===== config.mk =====
export PLATFORM = ihp-sg13g2
export DESIGN_NAME = mc_control_unit_flat
export DESIGN_NICKNAME = d
export VERILOG_FILES = /design/src/rtl/mc_ctrl_pkg.sv /design/src/rtl/mc_control_unit_if.sv /design/src/rtl/mc_cond_unit.sv /design/src/rtl/mc_control_unit.sv /design/src/flat_wrapper.sv
export SDC_FILE = /design/constraint.sdc
export NUM_CORES = 1
export LEC_CHECK = 0
export ABC_CLOCK_PERIOD_IN_PS = 900
export BUFFER_PORTS_ARGS = -buffer_cell sg13g2_buf_2
export CORE_UTILIZATION = 38
export CTS_CLUSTER_DIAMETER = 150
export CTS_CLUSTER_SIZE = 8
export DETAILED_ROUTE_END_ITERATION = 7
export HOLD_SLACK_MARGIN = 0.05
export PLACE_DENSITY = 0.68
export REMOVE_ABC_BUFFERS = 1
export SLEW_MARGIN = 25
export SYNTH_ARGS = -nofsm -noshare
export SYNTH_HDL_FRONTEND = slang
export SYNTH_SLANG_ARGS = --single-unit
export TNS_END_PERCENT = 20

===== constraint.sdc =====
create_clock -name CLK -period 0.9 [get_ports CLK]
set_input_delay 0.09 -clock CLK [delete_from_list [all_inputs] [get_ports CLK]]
set_output_delay 0.09 -clock CLK [all_outputs]
set_load 0.1 [all_outputs]

===== src/rtl/mc_ctrl_pkg.sv =====
// rtl/mc_ctrl_pkg.sv - Shared states, encodings and condition evaluation for the multicycle control unit
package mc_ctrl_pkg;

    localparam int MC_ALUCTL_W = 3;
    localparam int MC_NFLAGS   = 4;

    typedef enum logic [3:0] {
        S_FETCH,
        S_DECODE,
        S_MEMADR,
        S_MEMREAD,
        S_MEMWRITE,
        S_MEMWB,
        S_EXECUTER,
        S_EXECUTEI,
        S_ALUWB,
        S_BRANCH
    } state_e;

    localparam logic [MC_ALUCTL_W-1:0] ALU_ADD = 3'b000;
    localparam logic [MC_ALUCTL_W-1:0] ALU_SUB = 3'b001;
    localparam logic [MC_ALUCTL_W-1:0] ALU_AND = 3'b010;
    localparam logic [MC_ALUCTL_W-1:0] ALU_ORR = 3'b011;
    localparam logic [MC_ALUCTL_W-1:0] ALU_EOR = 3'b100;

    localparam logic [3:0] CMD_AND = 4'b0000;
    localparam logic [3:0] CMD_EOR = 4'b0001;
    localparam logic [3:0] CMD_SUB = 4'b0010;
    localparam logic [3:0] CMD_ADD = 4'b0100;
    localparam logic [3:0] CMD_TST = 4'b1000;
    localparam logic [3:0] CMD_CMP = 4'b1010;
    localparam logic [3:0] CMD_ORR = 4'b1100;

    localparam logic [3:0] COND_EQ = 4'b0000;
    localparam logic [3:0] COND_NE = 4'b0001;
    localparam logic [3:0] COND_CS = 4'b0010;
    localparam logic [3:0] COND_CC = 4'b0011;
    localparam logic [3:0] COND_MI = 4'b0100;
    localparam logic [3:0] COND_PL = 4'b0101;
    localparam logic [3:0] COND_VS = 4'b0110;
    localparam logic [3:0] COND_VC = 4'b0111;
    localparam logic [3:0] COND_HI = 4'b1000;
    localparam logic [3:0] COND_LS = 4'b1001;
    localparam logic [3:0] COND_GE = 4'b1010;
    localparam logic [3:0] COND_LT = 4'b1011;
    localparam logic [3:0] COND_GT = 4'b1100;
    localparam logic [3:0] COND_LE = 4'b1101;
    localparam logic [3:0] COND_AL = 4'b1110;

    localparam logic [1:0] OP_DP  = 2'b00;
    localparam logic [1:0] OP_MEM = 2'b01;
    localparam logic [1:0] OP_BR  = 2'b10;
    localparam logic [1:0] OP_ILL = 2'b11;

    localparam logic [1:0] RES_ALUOUT    = 2'b00;
    localparam logic [1:0] RES_DATA      = 2'b01;
    localparam logic [1:0] RES_ALURESULT = 2'b10;

    localparam logic [1:0] SRCB_RD2    = 2'b00;
    localparam logic [1:0] SRCB_EXTIMM = 2'b01;
    localparam logic [1:0] SRCB_FOUR   = 2'b10;

    typedef struct packed {
        logic [MC_ALUCTL_W-1:0] alu_ctl;
        logic                   no_write;
        logic                   upd_cv;
        logic                   bad_cmd;
    } dp_dec_t;

    // Flags are ordered {N,Z,C,V}; 1111 is the never-execute code.
    function automatic logic condex(input logic [3:0] cond, input logic [MC_NFLAGS-1:0] flags);
        logic n, z, c, v, res;
        {n, z, c, v} = flags;
        case (cond)
            COND_EQ: res = z;
            COND_NE: res = ~z;
            COND_CS: res = c;
            COND_CC: res = ~c;
            COND_MI: res = n;
            COND_PL: res = ~n;
            COND_VS: res = v;
            COND_VC: res = ~v;
            COND_HI: res = c & ~z;
            COND_LS: res = ~c | z;
            COND_GE: res = (n == v);
            COND_LT: res = (n != v);
            COND_GT: res = ~z & (n == v);
            COND_LE: res = z | (n != v);
            COND_AL: res = 1'b1;
            default: res = 1'b0;
        endcase
        return res;
    endfunction

endpackage


===== src/rtl/mc_control_unit_if.sv =====
// rtl/mc_control_unit_if.sv - Instruction fields into the controller, datapath controls and flags out
interface mc_control_unit_if;
    import mc_ctrl_pkg::*;

    logic [3:0]             Cond;
    logic [1:0]             op;
    logic [5:0]             funct;
    logic [3:0]             Rd;
    logic [MC_NFLAGS-1:0]   ALUFlags;

    logic                   PCWrite;
    logic                   AdrSrc;
    logic                   MemWrite;
    logic                   IRWrite;
    logic [1:0]             ResultSrc;
    logic                   ALUSrcA;
    logic [1:0]             ALUSrcB;
    logic [MC_ALUCTL_W-1:0] ALUControl;
    logic [1:0]             ImmSrc;
    logic [1:0]             RegSrc;
    logic                   RegWrite;
    logic                   LinkSel;
    logic                   Illegal;
    logic [MC_NFLAGS-1:0]   Flags;

    modport master (
        input  Cond, op, funct, Rd, ALUFlags,
        output PCWrite, AdrSrc, MemWrite, IRWrite, ResultSrc, ALUSrcA, ALUSrcB,
               ALUControl, ImmSrc, RegSrc, RegWrite, LinkSel, Illegal, Flags
    );

    modport slave (
        output Cond, op, funct, Rd, ALUFlags,
        input  PCWrite, AdrSrc, MemWrite, IRWrite, ResultSrc, ALUSrcA, ALUSrcB,
               ALUControl, ImmSrc, RegSrc, RegWrite, LinkSel, Illegal, Flags
    );

endinterface


===== src/rtl/mc_cond_unit.sv =====
// rtl/mc_cond_unit.sv - NZCV flag register, per-instruction condition latch and write gating
module mc_cond_unit
    import mc_ctrl_pkg::*;
(
    input  logic                 clk,
    input  logic                 rst_n,
    input  logic [3:0]           cond,
    input  logic [MC_NFLAGS-1:0] alu_flags,
    input  logic                 cond_latch,
    input  logic                 nz_we,
    input  logic                 cv_we,
    input  logic [3:0]           wr_req,
    output logic [3:0]           wr_gated,
    output logic [MC_NFLAGS-1:0] flags
);

    logic [MC_NFLAGS-1:0] flags_q, flags_d;
    logic                 cond_q, cond_d;

    always_comb begin
        flags_d = flags_q;
        cond_d  = cond_q;
        if (cond_latch) begin
            cond_d = condex(cond, flags_q);
        end
        // Gated by the latched condition so an update here never changes the later write-back.
        if (nz_we && cond_q) begin
            flags_d[3:2] = alu_flags[3:2];
        end
        if (cv_we && cond_q) begin
            flags_d[1:0] = alu_flags[1:0];
        end
    end

    always_ff @(posedge clk or negedge rst_n) begin
        if (!rst_n) begin
            flags_q <= '0;
            cond_q  <= 1'b0;
        end else begin
            flags_q <= flags_d;
            cond_q  <= cond_d;
        end
    end

    assign wr_gated = wr_req & {4{cond_q}};
    assign flags    = flags_q;

endmodule


===== src/rtl/mc_control_unit.sv =====
// rtl/mc_control_unit.sv - Multicycle ARM control FSM and instruction decoder
// MC_CTRL_BL_EN: branch-with-link writes R14 in the BRANCH cycle.
module mc_control_unit
    import mc_ctrl_pkg::*;
#(
    parameter int ALUCTL_W = 3,
    parameter int NFLAGS   = 4
) (
    input  logic               CLK,
    input  logic               reset,
    mc_control_unit_if.master  bus
);

    if (NFLAGS != MC_NFLAGS || ALUCTL_W != MC_ALUCTL_W) begin : g_bad_width
        $error("mc_control_unit: NFLAGS must be 4 and ALUCTL_W must be 3");
    end

    state_e     state_q, state_d;
    dp_dec_t    dp_dec;
    logic       ir_write, pc_uncond, illegal_raw;
    logic       cond_latch, nz_we, cv_we;
    logic       pc_req, reg_req, mem_req, link_req;
    logic [3:0] wr_gated;

    always_comb begin
        dp_dec.alu_ctl  = ALU_ADD;
        dp_dec.no_write = 1'b0;
        dp_dec.upd_cv   = 1'b1;
        dp_dec.bad_cmd  = 1'b0;
        case (bus.funct[4:1])
            CMD_ADD: dp_dec.alu_ctl = ALU_ADD;
            CMD_SUB: dp_dec.alu_ctl = ALU_SUB;
            CMD_AND: begin dp_dec.alu_ctl = ALU_AND; dp_dec.upd_cv = 1'b0; end
            CMD_ORR: begin dp_dec.alu_ctl = ALU_ORR; dp_dec.upd_cv = 1'b0; end
            CMD_EOR: begin dp_dec.alu_ctl = ALU_EOR; dp_dec.upd_cv = 1'b0; end
            CMD_CMP: begin dp_dec.alu_ctl = ALU_SUB; dp_dec.no_write = 1'b1; end
            CMD_TST: begin
                dp_dec.alu_ctl  = ALU_AND;
                dp_dec.no_write = 1'b1;
                dp_dec.upd_cv   = 1'b0;
            end
            default: dp_dec.bad_cmd = 1'b1;
        endcase
    end

    always_comb begin
        state_d        = state_q;
        bus.AdrSrc     = 1'b0;
        bus.ResultSrc  = RES_ALUOUT;
        bus.ALUSrcA    = 1'b0;
        bus.ALUSrcB    = SRCB_RD2;
        bus.ALUControl = ALU_ADD;
        ir_write       = 1'b0;
        pc_uncond      = 1'b0;
        illegal_raw    = 1'b0;
        cond_latch     = 1'b0;
        nz_we          = 1'b0;
        cv_we          = 1'b0;
        pc_req         = 1'b0;
        reg_req        = 1'b0;
        mem_req        = 1'b0;
        link_req       = 1'b0;
        case (state_q)
            S_FETCH: begin
                ir_write      = 1'b1;
                pc_uncond     = 1'b1;
                bus.ALUSrcA   = 1'b1;
                bus.ALUSrcB   = SRCB_FOUR;
                bus.ResultSrc = RES_ALURESULT;
                state_d       = S_DECODE;
            end
            S_DECODE: begin
                bus.ALUSrcA   = 1'b1;
                bus.ALUSrcB   = SRCB_FOUR;
                bus.ResultSrc = RES_ALURESULT;
                cond_latch    = 1'b1;
                case (bus.op)
                    OP_MEM: state_d = S_MEMADR;
                    OP_DP: begin
                        state_d     = bus.funct[5] ? S_EXECUTEI : S_EXECUTER;
                        illegal_raw = dp_dec.bad_cmd;
                    end
                    OP_BR:  state_d = S_BRANCH;
                    OP_ILL: begin
                        illegal_raw = 1'b1;
                        state_d     = S_FETCH;
                    end
                endcase
            end
            S_MEMADR: begin
                bus.ALUSrcB    = SRCB_EXTIMM;
                bus.ALUControl = bus.funct[3] ? ALU_ADD : ALU_SUB;
                state_d        = bus.funct[0] ? S_MEMREAD : S_MEMWRITE;
            end
            S_MEMREAD: begin
                bus.AdrSrc = 1'b1;
                state_d    = S_MEMWB;
            end
            S_MEMWRITE: begin
                bus.AdrSrc = 1'b1;
                mem_req    = 1'b1;
                state_d    = S_FETCH;
            end
            S_MEMWB, S_ALUWB: begin
                bus.ResultSrc = (state_q == S_MEMWB) ? RES_DATA : RES_ALUOUT;
                // A write to R15 is a jump: it goes to the PC instead of the register file.
                pc_req        = (bus.Rd == 4'd15);
                reg_req       = (bus.Rd != 4'd15);
                state_d       = S_FETCH;
            end
            S_EXECUTER, S_EXECUTEI: begin
                bus.ALUSrcB    = (state_q == S_EXECUTEI) ? SRCB_EXTIMM : SRCB_RD2;
                bus.ALUControl = dp_dec.alu_ctl;
                nz_we          = bus.funct[0] | dp_dec.no_write;
                cv_we          = (bus.funct[0] | dp_dec.no_write) & dp_dec.upd_cv;
                state_d        = dp_dec.no_write ? S_FETCH : S_ALUWB;
            end
            S_BRANCH: begin
                bus.ALUSrcB    = SRCB_EXTIMM;
                bus.ALUControl = ALU_ADD;
                bus.ResultSrc  = RES_ALURESULT;
                pc_req         = 1'b1;
`ifdef MC_CTRL_BL_EN
                link_req       = bus.funct[4];
`endif
                state_d        = S_FETCH;
            end
            default: state_d = S_FETCH;
        endcase
    end

    always_ff @(posedge CLK or negedge reset) begin
        if (!reset) begin
            state_q <= S_FETCH;
        end else begin
            state_q <= state_d;
        end
    end

    mc_cond_unit u_cond (
        .clk        (CLK),
        .rst_n      (reset),
        .cond       (bus.Cond),
        .alu_flags  (bus.ALUFlags),
        .cond_latch (cond_latch),
        .nz_we      (nz_we),
        .cv_we      (cv_we),
        .wr_req     ({link_req, mem_req, reg_req, pc_req}),
        .wr_gated   (wr_gated),
        .flags      (bus.Flags)
    );

    assign bus.PCWrite  = reset & (pc_uncond | wr_gated[0]);
    assign bus.RegWrite = reset & (wr_gated[1] | wr_gated[3]);
    assign bus.MemWrite = reset & wr_gated[2];
    assign bus.IRWrite  = reset & ir_write;
    assign bus.Illegal  = reset & illegal_raw;
    assign bus.ImmSrc   = bus.op;
    assign bus.RegSrc   = {bus.op == OP_MEM, bus.op == OP_BR};
`ifdef MC_CTRL_BL_EN
    assign bus.LinkSel  = reset & wr_gated[3];
`else
    assign bus.LinkSel  = 1'b0;
`endif

endmodule


===== src/flat_wrapper.sv =====
// flat-port wrapper written by rule: the top's interface ports become plain ports
module mc_control_unit_flat import mc_ctrl_pkg::*;
#(
    parameter int ALUCTL_W = 3,
    parameter int NFLAGS   = 4
)
  (CLK, reset, bus_Cond, bus_op, bus_funct, bus_Rd, bus_ALUFlags, bus_PCWrite, bus_AdrSrc, bus_MemWrite, bus_IRWrite, bus_ResultSrc, bus_ALUSrcA, bus_ALUSrcB, bus_ALUControl, bus_ImmSrc, bus_RegSrc, bus_RegWrite, bus_LinkSel, bus_Illegal, bus_Flags);
  mc_control_unit_if bus_i ();
  input  logic CLK;
  input  logic reset;
  input wire logic [$bits(bus_i.Cond)-1:0] bus_Cond;
  input wire logic [$bits(bus_i.op)-1:0] bus_op;
  input wire logic [$bits(bus_i.funct)-1:0] bus_funct;
  input wire logic [$bits(bus_i.Rd)-1:0] bus_Rd;
  input wire logic [$bits(bus_i.ALUFlags)-1:0] bus_ALUFlags;
  output wire logic [$bits(bus_i.PCWrite)-1:0] bus_PCWrite;
  output wire logic [$bits(bus_i.AdrSrc)-1:0] bus_AdrSrc;
  output wire logic [$bits(bus_i.MemWrite)-1:0] bus_MemWrite;
  output wire logic [$bits(bus_i.IRWrite)-1:0] bus_IRWrite;
  output wire logic [$bits(bus_i.ResultSrc)-1:0] bus_ResultSrc;
  output wire logic [$bits(bus_i.ALUSrcA)-1:0] bus_ALUSrcA;
  output wire logic [$bits(bus_i.ALUSrcB)-1:0] bus_ALUSrcB;
  output wire logic [$bits(bus_i.ALUControl)-1:0] bus_ALUControl;
  output wire logic [$bits(bus_i.ImmSrc)-1:0] bus_ImmSrc;
  output wire logic [$bits(bus_i.RegSrc)-1:0] bus_RegSrc;
  output wire logic [$bits(bus_i.RegWrite)-1:0] bus_RegWrite;
  output wire logic [$bits(bus_i.LinkSel)-1:0] bus_LinkSel;
  output wire logic [$bits(bus_i.Illegal)-1:0] bus_Illegal;
  output wire logic [$bits(bus_i.Flags)-1:0] bus_Flags;
  assign bus_i.Cond = bus_Cond;
  assign bus_i.op = bus_op;
  assign bus_i.funct = bus_funct;
  assign bus_i.Rd = bus_Rd;
  assign bus_i.ALUFlags = bus_ALUFlags;
  assign bus_PCWrite = bus_i.PCWrite;
  assign bus_AdrSrc = bus_i.AdrSrc;
  assign bus_MemWrite = bus_i.MemWrite;
  assign bus_IRWrite = bus_i.IRWrite;
  assign bus_ResultSrc = bus_i.ResultSrc;
  assign bus_ALUSrcA = bus_i.ALUSrcA;
  assign bus_ALUSrcB = bus_i.ALUSrcB;
  assign bus_ALUControl = bus_i.ALUControl;
  assign bus_ImmSrc = bus_i.ImmSrc;
  assign bus_RegSrc = bus_i.RegSrc;
  assign bus_RegWrite = bus_i.RegWrite;
  assign bus_LinkSel = bus_i.LinkSel;
  assign bus_Illegal = bus_i.Illegal;
  assign bus_Flags = bus_i.Flags;
  mc_control_unit #(.ALUCTL_W(ALUCTL_W), .NFLAGS(NFLAGS)) u_core (.CLK(CLK), .reset(reset), .bus(bus_i));
endmodule

* Word level (Yosys, flattened, before mapping)
Index checks and enable logic that the tools add are counted.
Storage, ports and cells: bits in writable memories 0, bits in latches 0, logic and storage cells 102, output and inout bits 23, bits in read-only memories 0, register bits 9, input port bits 22, memories 0
Cells by class: mux-type cells 27, $lt $le $gt $ge 0, equal/unequal tests 36, multiply operators 0, div/mod/pow operators 0, shifts and indexed selects 0, reduce and logical (&&, ||, !) cells 17, add/sub/neg operators 0, bitwise gates (word level) 18
Operators by type and width (count):
- $eq 4x4->1 const B | 13
- $eq 4x3->1 const B | 9
- $eq 4x2->1 const B | 5
- $pmux 4 s5 | 1
- $mux 1 | 16
- $pmux 4 s4 | 1
- $reduce_or 2->1 | 8
- $pmux 1 s15 | 1
- $eq 4x1->1 const B | 3
- $logic_not 4->1 | 3
- $pmux 3 s4 | 1
- $and 1x1->1 | 8
- $reduce_or 7->1 | 1
- $pmux 2 s3 | 1
- $pmux 3 s2 | 1
- $or 1x1->1 | 5
- $and 3x4->4 | 1
- $eq 2x2->1 const B | 2
- $mux 4 | 1
- $ne 4x4->1 const B | 1
- $not 1->1 | 4
- $pmux 1 s2 | 2
- $pmux 2 s2 | 1
- $reduce_or 4->1 | 1
- other kinds (7) | 8

* Longest topological paths before layout
Gate-level depths: netlist (run 1).
word-level depth 7, gate-level depth with buffers 6, mapped depth without buffers 5

* Cells and area by module
From an unflattened synthesis (run 1), not the netlist that was laid out.
Unflattened totals: cell total of the unflattened synthesis 134, area total of the unflattened synthesis 1678.1 sq um
By module, submodules not included:
- mc_control_unit | sequential area each 196.0 sq um, instances 1, cells each 92, area each 1006.8 sq um
- mc_cond_unit | sequential area each 244.9 sq um, instances 1, cells each 42, area each 671.3 sq um

* Worst setup path after synthesis (run 1)
OpenSTA, ideal clock, no wires.
path type reg-to-output, from reg u_core.state_q[2], to out bus_ALUControl[1], stages on the path, launching flop included 4, arrival 1.730 ns, buffers on the path 0, slack -0.920 ns, data required time 0.810 ns, path through dfrbpq_1 -> nor2b_2 -> nand2_1 -> nor4_1
Between the ends: cells in the longest elaborated chain, start to end 3, elaborated cells on any way between the ends 5, classes of those cells eq/ne: 3; mux: 1; reduce/logical: 1
RTL lines:
- start: declaration | RTL line mc_control_unit.sv:18 | state_e state_q, state_d;
- start signal: assignment | RTL line mc_control_unit.sv:136 | state_q <= state_d;
- $eq 4x3->1 | RTL line mc_control_unit.sv:63 | case (state_q)
- $reduce_or 2->1 | RTL line mc_control_unit.sv:63
- $pmux 3 s2 (*) | RTL line mc_control_unit.sv:63
- end: declaration | RTL line flat_wrapper.sv:23 | output wire logic [$bits(bus_i.ALUControl)-1:0] bus_ALUControl;
Every way passes the cells marked *; elsewhere a longest branch is shown, timed or not.

* Worst setup path in the final report (run 1)
from reg u_core.state_q[2], to out bus_PCWrite
Between the ends: cells in the longest elaborated chain, start to end 6, elaborated cells on any way between the ends 10, classes of those cells eq/ne: 3; mux: 2; bitwise: 3; reduce/logical: 2
RTL lines:
- $eq 4x4->1 / $eq 4x3->1 (equally long branches) | RTL line mc_control_unit.sv:63
- $reduce_or 2->1 | RTL line mc_control_unit.sv:63
- $pmux 1 s2 | RTL line mc_control_unit.sv:63
- $and 3x4->4 | RTL line mc_cond_unit.sv:45 | assign wr_gated = wr_req & {4{cond_q}};
- $or 1x1->1 (*) | RTL line mc_control_unit.sv:153 | assign bus.PCWrite = reset & (pc_uncond | wr_gated[0]);
- $and 1x1->1 (*) | RTL line mc_control_unit.sv:153
- end: declaration | RTL line flat_wrapper.sv:16 | output wire logic [$bits(bus_i.PCWrite)-1:0] bus_PCWrite;
Marks and branches as above.

==> results of run 1 <==
-- sequential cells by signal, indices dropped and copies added (netlist names) --
signal and count:
u_core.state_q 4, u_core.u_cond.cond_q 1, u_core.u_cond.flags 4
-- how the worst min path moves through the flow --
stage | from | endpoint | cells past startpoint
after CTS | reset | u_core.u_cond.cond_q | 1
after global routing | reset | u_core.u_cond.cond_q | 1
after floorplan | bus_op[0] | bus_ImmSrc[0] | 0
after global placement | reset | u_core.u_cond.cond_q | 1
final | reset | u_core.u_cond.cond_q | 1
after detailed placement | reset | u_core.u_cond.cond_q | 1
-- repair_timing --
action | in CTS | in global routing
hold buffers | 0 | 0
setup buffers | 4 | 3
endpoints found under the setup margin | 19 | 19
resized for setup | 22 | 8
pin swaps | 9 | 4
gates cloned | 0 | 0
-- logic make-up after synthesis --
logic type      count (synthesis)  synth area share
buf+inv                        13            0.0611
mux                             8             0.109
xor+xnor                        3            0.0287
other cells                     1           0.00479
flops                           9             0.291
simple gates                   65             0.387
compound gates                 19             0.119
-- cell usage in the layout, fill, tap and decap left out, types with 5 or more instances in the layout --
| cell | count |
|---|---|
| buf_1 | 23 |
| buf_2 | 44 |
| nor2b_1 | 6 |
| inv_1 | 7 |
| dfrbpq_1 | 5 |
| buf_16 | 14 |
| nor2_2 | 6 |
| nor2_1 | 8 |
| mux2_1 | 7 |
| nand2b_1 | 11 |
| nand2_1 | 6 |
| o21ai_1 | 11 |
-- metal layers --
metal   GRT usage  vias to the layer above  part of all wire
Metal1          -                      558                 -
Metal2      0.192                      477              0.59
Metal3     0.0890                       40              0.36
Metal4    0.00519                        0             0.045
Metal5          0                        -                 0
-- per-stage QoR --
stage               utilization  setup TNS, ps  setup WS [ps]  power (mW)  hold slack, ps
floorplan                     -          -7150           -925        2.33             180
global placement          0.685           -249          -71.0        3.72             278
detailed placement        0.685           -792           -130        3.80             280
CTS                       0.720          -2220           -205        4.05             110
global route              0.735          -4640           -335        4.34             107
finish                    0.735          -3230           -250        4.16             116
-- cell type report --
type | instances | area [um2]
tie | 1 | 7.26
clock buffer | 3 | 27.2
inverter | 6 | 32.7
clock inverter | 1 | 5.44
multi-input combinational | 95 | 1050
sequential | 9 | 448
fill | 169 | 1010
timing repair buffer | 80 | 1220
-- power groups by stage --
| stage | registers [mW] | logic (mW) | clock network, mW |
|---|---|---|---|
| 6_report | 0.942 | 3.06 | 0.155 |
| 3_5_place_dp | 0.922 | 2.88 | 0 |
| 4_1_cts | 0.929 | 2.96 | 0.161 |
| 2_1_floorplan | 1.17 | 1.16 | 0 |
| 3_3_place_gp | 0.905 | 2.82 | 0 |
| 5_1_grt | 0.962 | 3.20 | 0.180 |
==> impl_metrics.json, run 1 <==
{
  "drv_cap": 0,
  "synth.most_common_cell": "nor2_1",
  "outcome": "finished, violations left",
  "finalSetupViolations": 19,
  "critPathLaunch": "u_core.state_q[2]",
  "crit_chain": "buf_1, nand2b_1, o21ai_1, a21oi_1, nand2b_1, a21oi_2, buf_16",
  "ios": 45,
  "finalMaxSlewViolations": 0,
  "synth_area_leaders": "dfrbpq_1 29%, mux2_1 8.4%, nand2b_1 7.2%",
  "swShare": 0.459,
  "clk_path_buf_depth": 2,
  "overflow": 0,
  "power_frac_clock": 0.037,
  "die_w_um": 98.1,
  "endpoint": "bus_PCWrite",
  "crit_required_ps": 810,
  "path_buf_inv": 2,
  "syn_area_per_cell_um2": 12.8,
  "synth_common_cells": "13 x nor2_1, 12 x nand2b_1, 11 x o21ai_1, 9 x dfrbpq_1, 8 x nand2_1",
  "power.internal_mw": 2.25,
  "critPathMaxFanout": 5,
  "ys_seq_elements": 9,
  "dr.first_iter.drc_count": 129,
  "place_area_mm2": 0.00260,
  "final_nets": 218,
  "grt_use_total": 0.0680,
  "critPathKind": "flop to output port",
  "grt_first_pass_wirelength_um": 7110,
  "cts-root-buf": "buf_2",
  "vias_per_cell": 5.51,
  "die_h_um": 98.1,
  "wl_metal4_um": 213,
  "yosysTopAreaCellShare": 0.291,
  "max_stage_delay_ps": 220,
  "antenna_found_initial": 0,
  "final_hold_viol_count": 0,
  "combPwrFrac": 0.736,
  "cp-end-kind": "output port",
  "worstReg2RegEnd": "u_core.u_cond.flags[3]",
  "setup_slack_ps": -250,
  "ir_drop_uv": 43800,
  "wirelength_um": 4720,
  "synth_cells": 118,
  "p_leak_nw": 98.2,
  "p_switching_mw": 1.91,
  "reg2reg_from": "u_core.state_q[2]",
  "synth_warnings": 1,
  "first_pass_iters": 4,
  "vias": 1075,
  "cts_tree": "built",
  "fin_area_mm2": 0.00279,
  "power_density_mw_per_mm2": 1490,
  "clkSlewWorstSetupHoldPaths_ps": 60,
  "slew_headroom": 0.908,
  "path_depth": 7,
  "violations": "negative setup slack",
  "cts_made_buffers": 3,
  "drive_gt1_frac": 0.436,
  "hold_class": "input port to async pin",
  "dp_hpwl_um": 3830,
  "yosysTopAreaCell": "dfrbpq_1",
  "clock_latency_ps": 160,
  "dieArea_mm2": 0.00963,
  "h-tree-depth": 1,
  "yosysUniqueCellTypes": 30,
  "cp-start-kind": "flop",
  "fin_crit_ps": 1150,
  "path_common_cell": "nand2b_1",
  "placed_cells": 185,
  "wl_per_cell_um": 24.2,
  "period_share": 1.28,
  "grt_pass1_vias": 1079,
  "stdcell_count": 195,
  "r2r_cells": 6,
  "gp_congestion": 0.581,
  "area_delta_synth_final_pct": 84.4,
  "rows": 16,
  "tightest_slew_ps": 230,
  "core_area_mm2": 0.00380,
  "seq_power_share": 0.227,
  "cp_top_family": "compound AO/OA/AOI/OAI gates",
  "drc_errors": 0,
  "syn_area_mm2": 0.00152,
  "wl_metal3_um": 1720,
  "initial_utilization": 0.398,
  "slowest_stage": "dfrbpq_2",
  "max_freq_mhz": 870,
  "diodes": 0,
  "wl_metal2_um": 2790,
  "r2r_slack_ps": -200,
  "arrival_ps": 1060,
  "fin_skew_ps": 1.36,
  "cts_num_sinks": 9,
  "port_buffers": 43,
  "rsz0062_at_grt": "yes",
  "ys.flop_type": "dfrbpq_1",
  "grt_start_max_net_pins": 9,
  "drv_fanout": 0,
  "nWellTaps": 0,
  "ys_seq_area_frac": 0.291,
  "antenna_left": 0
}
Power figures use the tool's default switching activity.
==> inputs of run 2 (changes only) <==
--- a/config.mk
+++ b/config.mk
@@ -13,6 +13,7 @@
 export DETAILED_ROUTE_END_ITERATION = 7
 export HOLD_SLACK_MARGIN = 0.05
 export PLACE_DENSITY = 0.68
+export RECOVER_POWER = 100
 export REMOVE_ABC_BUFFERS = 1
 export SLEW_MARGIN = 25
 export SYNTH_ARGS = -nofsm -noshare
==> run 2 against run 1 <==
The run still ends with negative setup slack unresolved. Flip-flop and latch count unchanged. Non-clock buffer count unchanged. Hold slack improved by 7.9 ps. Core utilization is 0.24 points lower. Register-to-register slack about the same. Global-route usage unchanged. Sequential power is essentially flat. Wire length down 0.15%. Fmax barely moved. Sequential share of layout area up 0.052 points. Final cell count unchanged. Die area unchanged.
==> impl_metrics.json, run 2 (synthesis results as in run 1) <==
{
  "power_frac_clock": 0.037,
  "nWellTaps": 0,
  "grt_first_pass_wirelength_um": 7110,
  "vias": 1066,
  "fin_crit_ps": 1150,
  "h-tree-depth": 1,
  "critPathMaxFanout": 5,
  "power_density_mw_per_mm2": 1490,
  "swShare": 0.459,
  "slew_headroom": 0.829,
  "antenna_left": 0,
  "die_h_um": 98.1,
  "rows": 16,
  "violations": "negative setup slack",
  "min_from": "bus_ALUFlags[1]",
  "gp_congestion": 0.581,
  "antenna_found_initial": 0,
  "arrival_ps": 1060,
  "area_delta_synth_final_pct": 83.8,
  "min_path_cells": 2,
  "power.internal_mw": 2.25,
  "holdWs_ps": 124,
  "seq_power_share": 0.227,
  "finalPower_mw": 4.15,
  "drc_errors": 0,
  "die_w_um": 98.1,
  "ios": 45,
  "hold_class": "input port to flop",
  "grt_pass1_vias": 1079,
  "clock_latency_ps": 160,
  "final_nets": 218,
  "cp-end-kind": "output port",
  "cts-root-buf": "buf_2",
  "critPathLaunch": "u_core.state_q[2]",
  "drv_cap": 0,
  "critPathKind": "flop to output port",
  "setup_slack_ps": -249,
  "initial_utilization": 0.398,
  "vias_per_cell": 5.47,
  "tightest_slew_ps": 430,
  "ir_drop_uv": 42200,
  "cp-start-kind": "flop",
  "diodes": 0,
  "rsz0062_at_grt": "yes",
  "reg2reg_from": "u_core.state_q[2]",
  "finalSetupViolations": 19,
  "core_area_mm2": 0.00380,
  "combPwrFrac": 0.736,
  "port_buffers": 43,
  "wirelength_um": 4710,
  "dr.first_iter.drc_count": 133,
  "placed_cells": 185,
  "p_switching_mw": 1.91,
  "outcome": "finished, violations left",
  "final_hold_viol_count": 0,
  "overflow": 0,
  "fin_skew_ps": 1.20,
  "max_freq_mhz": 870,
  "dp_hpwl_um": 3830,
  "finalMaxSlewViolations": 0,
  "grt_use_total": 0.0680,
  "period_share": 1.28,
  "dieArea_mm2": 0.00963,
  "cts_num_sinks": 9,
  "first_pass_iters": 4,
  "clkSlewWorstSetupHoldPaths_ps": 60,
  "crit_required_ps": 810,
  "layout_commonest_cell": "buf_2",
  "cts_tree": "built",
  "drv_fanout": 0,
  "clk_path_buf_depth": 2,
  "wl_per_cell_um": 24.2,
  "final_cell_mix": "39 x buf_2, 28 x buf_1, 14 x buf_16",
  "grt_start_max_net_pins": 9,
  "stdcell_count": 195,
  "r2r_cells": 6,
  "cts_made_buffers": 3,
  "ctsHoldBuffers": 0,
  "drive_gt1_frac": 0.410,
  "p_leak_nw": 97.8
}
run 2: cell types whose count changed in the layout (fill, tap and decap cells not counted):
cell   change
buf_2      -5
buf_1      +5
run 2: routing by layer:
metal | GRT usage | wire, um | vias to the layer above | share of wire
Metal1 | - | - | 558 | -
Metal2 | 0.192 | 2760 | 470 | 0.59
Metal3 | 0.0890 | 1720 | 38 | 0.36
Metal4 | 0.00519 | 236 | 0 | 0.050
Metal5 | 0 | 0 | - | 0
run 2: path summary, 6_finish.rpt:
kind                                           to  slack (ps)
min reg2reg                u_core.u_cond.flags[1]         360
min                        u_core.u_cond.flags[1]         120
max reg2reg                u_core.u_cond.flags[3]        -200
max                                   bus_PCWrite        -250
max in group asynchronous  u_core.u_cond.flags[0]         450
min in group asynchronous    u_core.u_cond.cond_q         150
run 2: stage by stage:
step	util	setup TNS, ps	instance area, um2	setup slack [ps]
floorplan	-	-7150	1460	-925
global placement	0.685	-249	2600	-71.0
detailed placement	0.685	-792	2600	-130
CTS	0.720	-2220	2740	-205
global route	0.732	-4640	2790	-335
finish	0.732	-3200	2790	-249
run 2: cell type report:
cell class              instances  area, um2
fillers                       172       1020
clock buffers                   3       27.2
clock inverters                 1       5.44
multi-input cells              95       1050
inverters                       6       32.7
flip-flops and latches          9        448
tie cells                       1       7.26
repair buffers                 80       1210
run 2: what timing repair did:
action,4_1_cts,5_1_grt
setup buffers,4,3
pin swaps,9,4
resized for setup,22,8
cloned,0,0
endpoints found under the setup margin,19,19
run 2: critical path, stage by stage (launching register included):
cell and delay (ps):
dfrbpq_2 220, buf_1 100, nand2b_1 80, o21ai_1 100, a21oi_1 80, nand2b_1 100
a21oi_2 110, buf_16 120
run 2: power groups by stage:
stage | Combinational [mW] | Clock (mW) | Sequential [mW]
2_1_floorplan | 1.16 | 0 | 1.17
3_3_place_gp | 2.82 | 0 | 0.905
3_5_place_dp | 2.88 | 0 | 0.922
4_1_cts | 2.96 | 0.161 | 0.929
5_1_grt | 3.20 | 0.180 | 0.962
6_report | 3.06 | 0.155 | 0.942
==> inputs of run 3 (changes only) <==
--- a/config.mk
+++ b/config.mk
@@ -5,14 +5,14 @@
 export SDC_FILE = /design/constraint.sdc
 export NUM_CORES = 1
 export LEC_CHECK = 0
-export ABC_CLOCK_PERIOD_IN_PS = 900
+export ABC_CLOCK_PERIOD_IN_PS = 1400
 export BUFFER_PORTS_ARGS = -buffer_cell sg13g2_buf_2
 export CORE_UTILIZATION = 38
 export CTS_CLUSTER_DIAMETER = 150
 export CTS_CLUSTER_SIZE = 8
 export DETAILED_ROUTE_END_ITERATION = 7
 export HOLD_SLACK_MARGIN = 0.05
-export PLACE_DENSITY = 0.68
+export PLACE_DENSITY = 0.66
 export RECOVER_POWER = 100
 export REMOVE_ABC_BUFFERS = 1
 export SLEW_MARGIN = 25
==> constraint.sdc (replaced) <==
create_clock -name CLK -period 1.4 [get_ports CLK]
set_input_delay 0.14 -clock CLK [delete_from_list [all_inputs] [get_ports CLK]]
set_output_delay 0.14 -clock CLK [all_outputs]
set_load 0.1 [all_outputs]
==> run 3 against run 2 <==
The run now ends clean. First-iteration DRC count shrank 64%. Clock power fell by 36%. Flip-flop and latch count unchanged. Power is 54% lower. Final cell count is 16% lower. Clock skew is 4.4 ps higher. Critical path type unchanged. Largest power group unchanged.
==> impl_metrics.json, run 3 (synthesis results as in run 1) <==
{
  "antenna_left": 0,
  "finalMaxSlewViolations": 0,
  "placed_cells": 159,
  "nWellTaps": 0,
  "hold_class": "input port to flop",
  "setup_tns_ps": 0,
  "register_area_um2": 441,
  "finalPower_mw": 1.92,
  "initial_utilization": 0.398,
  "max_freq_mhz": 774,
  "tightest_slew_ps": 435,
  "overflow": 0,
  "critPathMaxFanout": 7,
  "vias": 905,
  "fill_cells": 257,
  "core_area_mm2": 0.00380,
  "crit_required_ps": 1260,
  "cp-end-kind": "output port",
  "cts_made_buffers": 3,
  "critPathKind": "flop to output port",
  "die_h_um": 98.1,
  "diodes": 0,
  "dr.first_iter.drc_count": 48,
  "cp-start-kind": "flop",
  "die_w_um": 98.1,
  "ios": 45,
  "path_buf_inv": 2,
  "grt_use_total": 0.0571,
  "wl_per_cell_um": 23.1,
  "rsz0062_at_grt": "no",
  "fin_skew_ps": 5.59,
  "arrival_ps": 1150,
  "cts_tree": "built",
  "multi_input_comb_area_um2": 967,
  "final_hold_viol_count": 0,
  "vias_per_cell": 5.55,
  "drive_gt1_frac": 0.233,
  "finalSetupViolations": 0,
  "port_buffers": 43,
  "wirelength_um": 3760,
  "power_density_mw_per_mm2": 1000,
  "slew_headroom": 0.826,
  "ctsHoldBuffers": 0,
  "gp_congestion": 0.578,
  "final_nets": 186,
  "slowest_stage": "dfrbpq_1",
  "p_leak_nw": 124,
  "drc_errors": 0,
  "grt_pass1_vias": 937,
  "crit_chain": "buf_1, or2_1, nor2_2, nand2_1, nor2_1, buf_4",
  "outcome": "finished, final reports clean",
  "layout_commonest_cell": "buf_2",
  "antenna_found_initial": 0,
  "stdcell_count": 163,
  "dieArea_mm2": 0.00963,
  "cp_top_family": "simple AND/OR/NAND/NOR gates",
  "grt_start_max_net_pins": 9,
  "drv_fanout": 0,
  "rows": 16,
  "drv_cap": 0,
  "clk_path_buf_depth": 2,
  "dp_hpwl_um": 3200,
  "cts-root-buf": "buf_2",
  "period_share": 0.922,
  "final_cell_mix": "31 x buf_2, 16 x buf_1, 13 x nor2_1",
  "ir_drop_uv": 7450,
  "h-tree-depth": 1,
  "cts_num_sinks": 9,
  "clock_latency_ps": 160,
  "max_stage_delay_ps": 210,
  "first_pass_iters": 4,
  "fin_crit_ps": 1290,
  "area_delta_synth_final_pct": 26.0,
  "grt_first_pass_wirelength_um": 6080,
  "clkSlewWorstSetupHoldPaths_ps": 60
}
-- run 3: final cells by class --
cell class / instances / share of cell area
tie cells: 1 / 0.00380
clock buffers: 3 / 0.0143
multi-input cells: 95 / 0.507
inverters: 6 / 0.0171
clock inverters: 1 / 0.00285
repair buffers: 48 / 0.224
flip-flops and latches: 9 / 0.231
-- run 3: power breakdown --
group	internal (mW)	switching, mW
clock	0.0447	0.0544
sequential	0.497	0.0832
combinational	0.333	0.905
-- run 3: per-stage QoR --
stage	setup WS (ps)	cell area, um2	util	hold WS (ps)
finish	109	1910	0.502	175
global route	13.4	1910	0.502	170
CTS	75.7	1910	0.503	171
detailed placement	269	1880	0.495	331
global placement	294	1880	0.495	332
floorplan	-475	1460	-	237
-- run 3: layer usage --
layer	routed length, um	share of wire	GRT usage	vias up
Metal2	2300	0.61	0.160	404
Metal4	5	0.0013	0	0
Metal3	1450	0.39	0.0789	4
Metal5	0	0	0	-
Metal1	-	-	-	497
-- run 3: worst register-to-register path, stage by stage, from the launching register on --
cell and delay [ps]:
dfrbpq_1 210, buf_1 120, or2_1 200, nor2_2 140
o21ai_1 90, nor3_1 140, a21oi_1 80
-- run 3: worst paths after layout --
kind	to	startpoint	depth (start not counted)	slack [ps]
hold reg to reg	u_core.u_cond.flags[1]	u_core.u_cond.flags[1]	1	350
hold / removal	u_core.u_cond.flags[1]	bus_ALUFlags[1]	2	180
max in group asynchronous	u_core.u_cond.flags[1]	reset	2	900
setup reg to reg	u_core.u_cond.cond_q	u_core.state_q[2]	6	320
min in group asynchronous	u_core.state_q[0]	reset	1	300
setup / recovery	bus_Illegal	u_core.state_q[2]	6	110
-- run 3: what timing repair did --
| item | in CTS | in global routing |
|---|---|---|
| setup endpoints to repair | 0 | 4 |
| setup buffers | 0 | 0 |
| gates resized for setup | 0 | 4 |
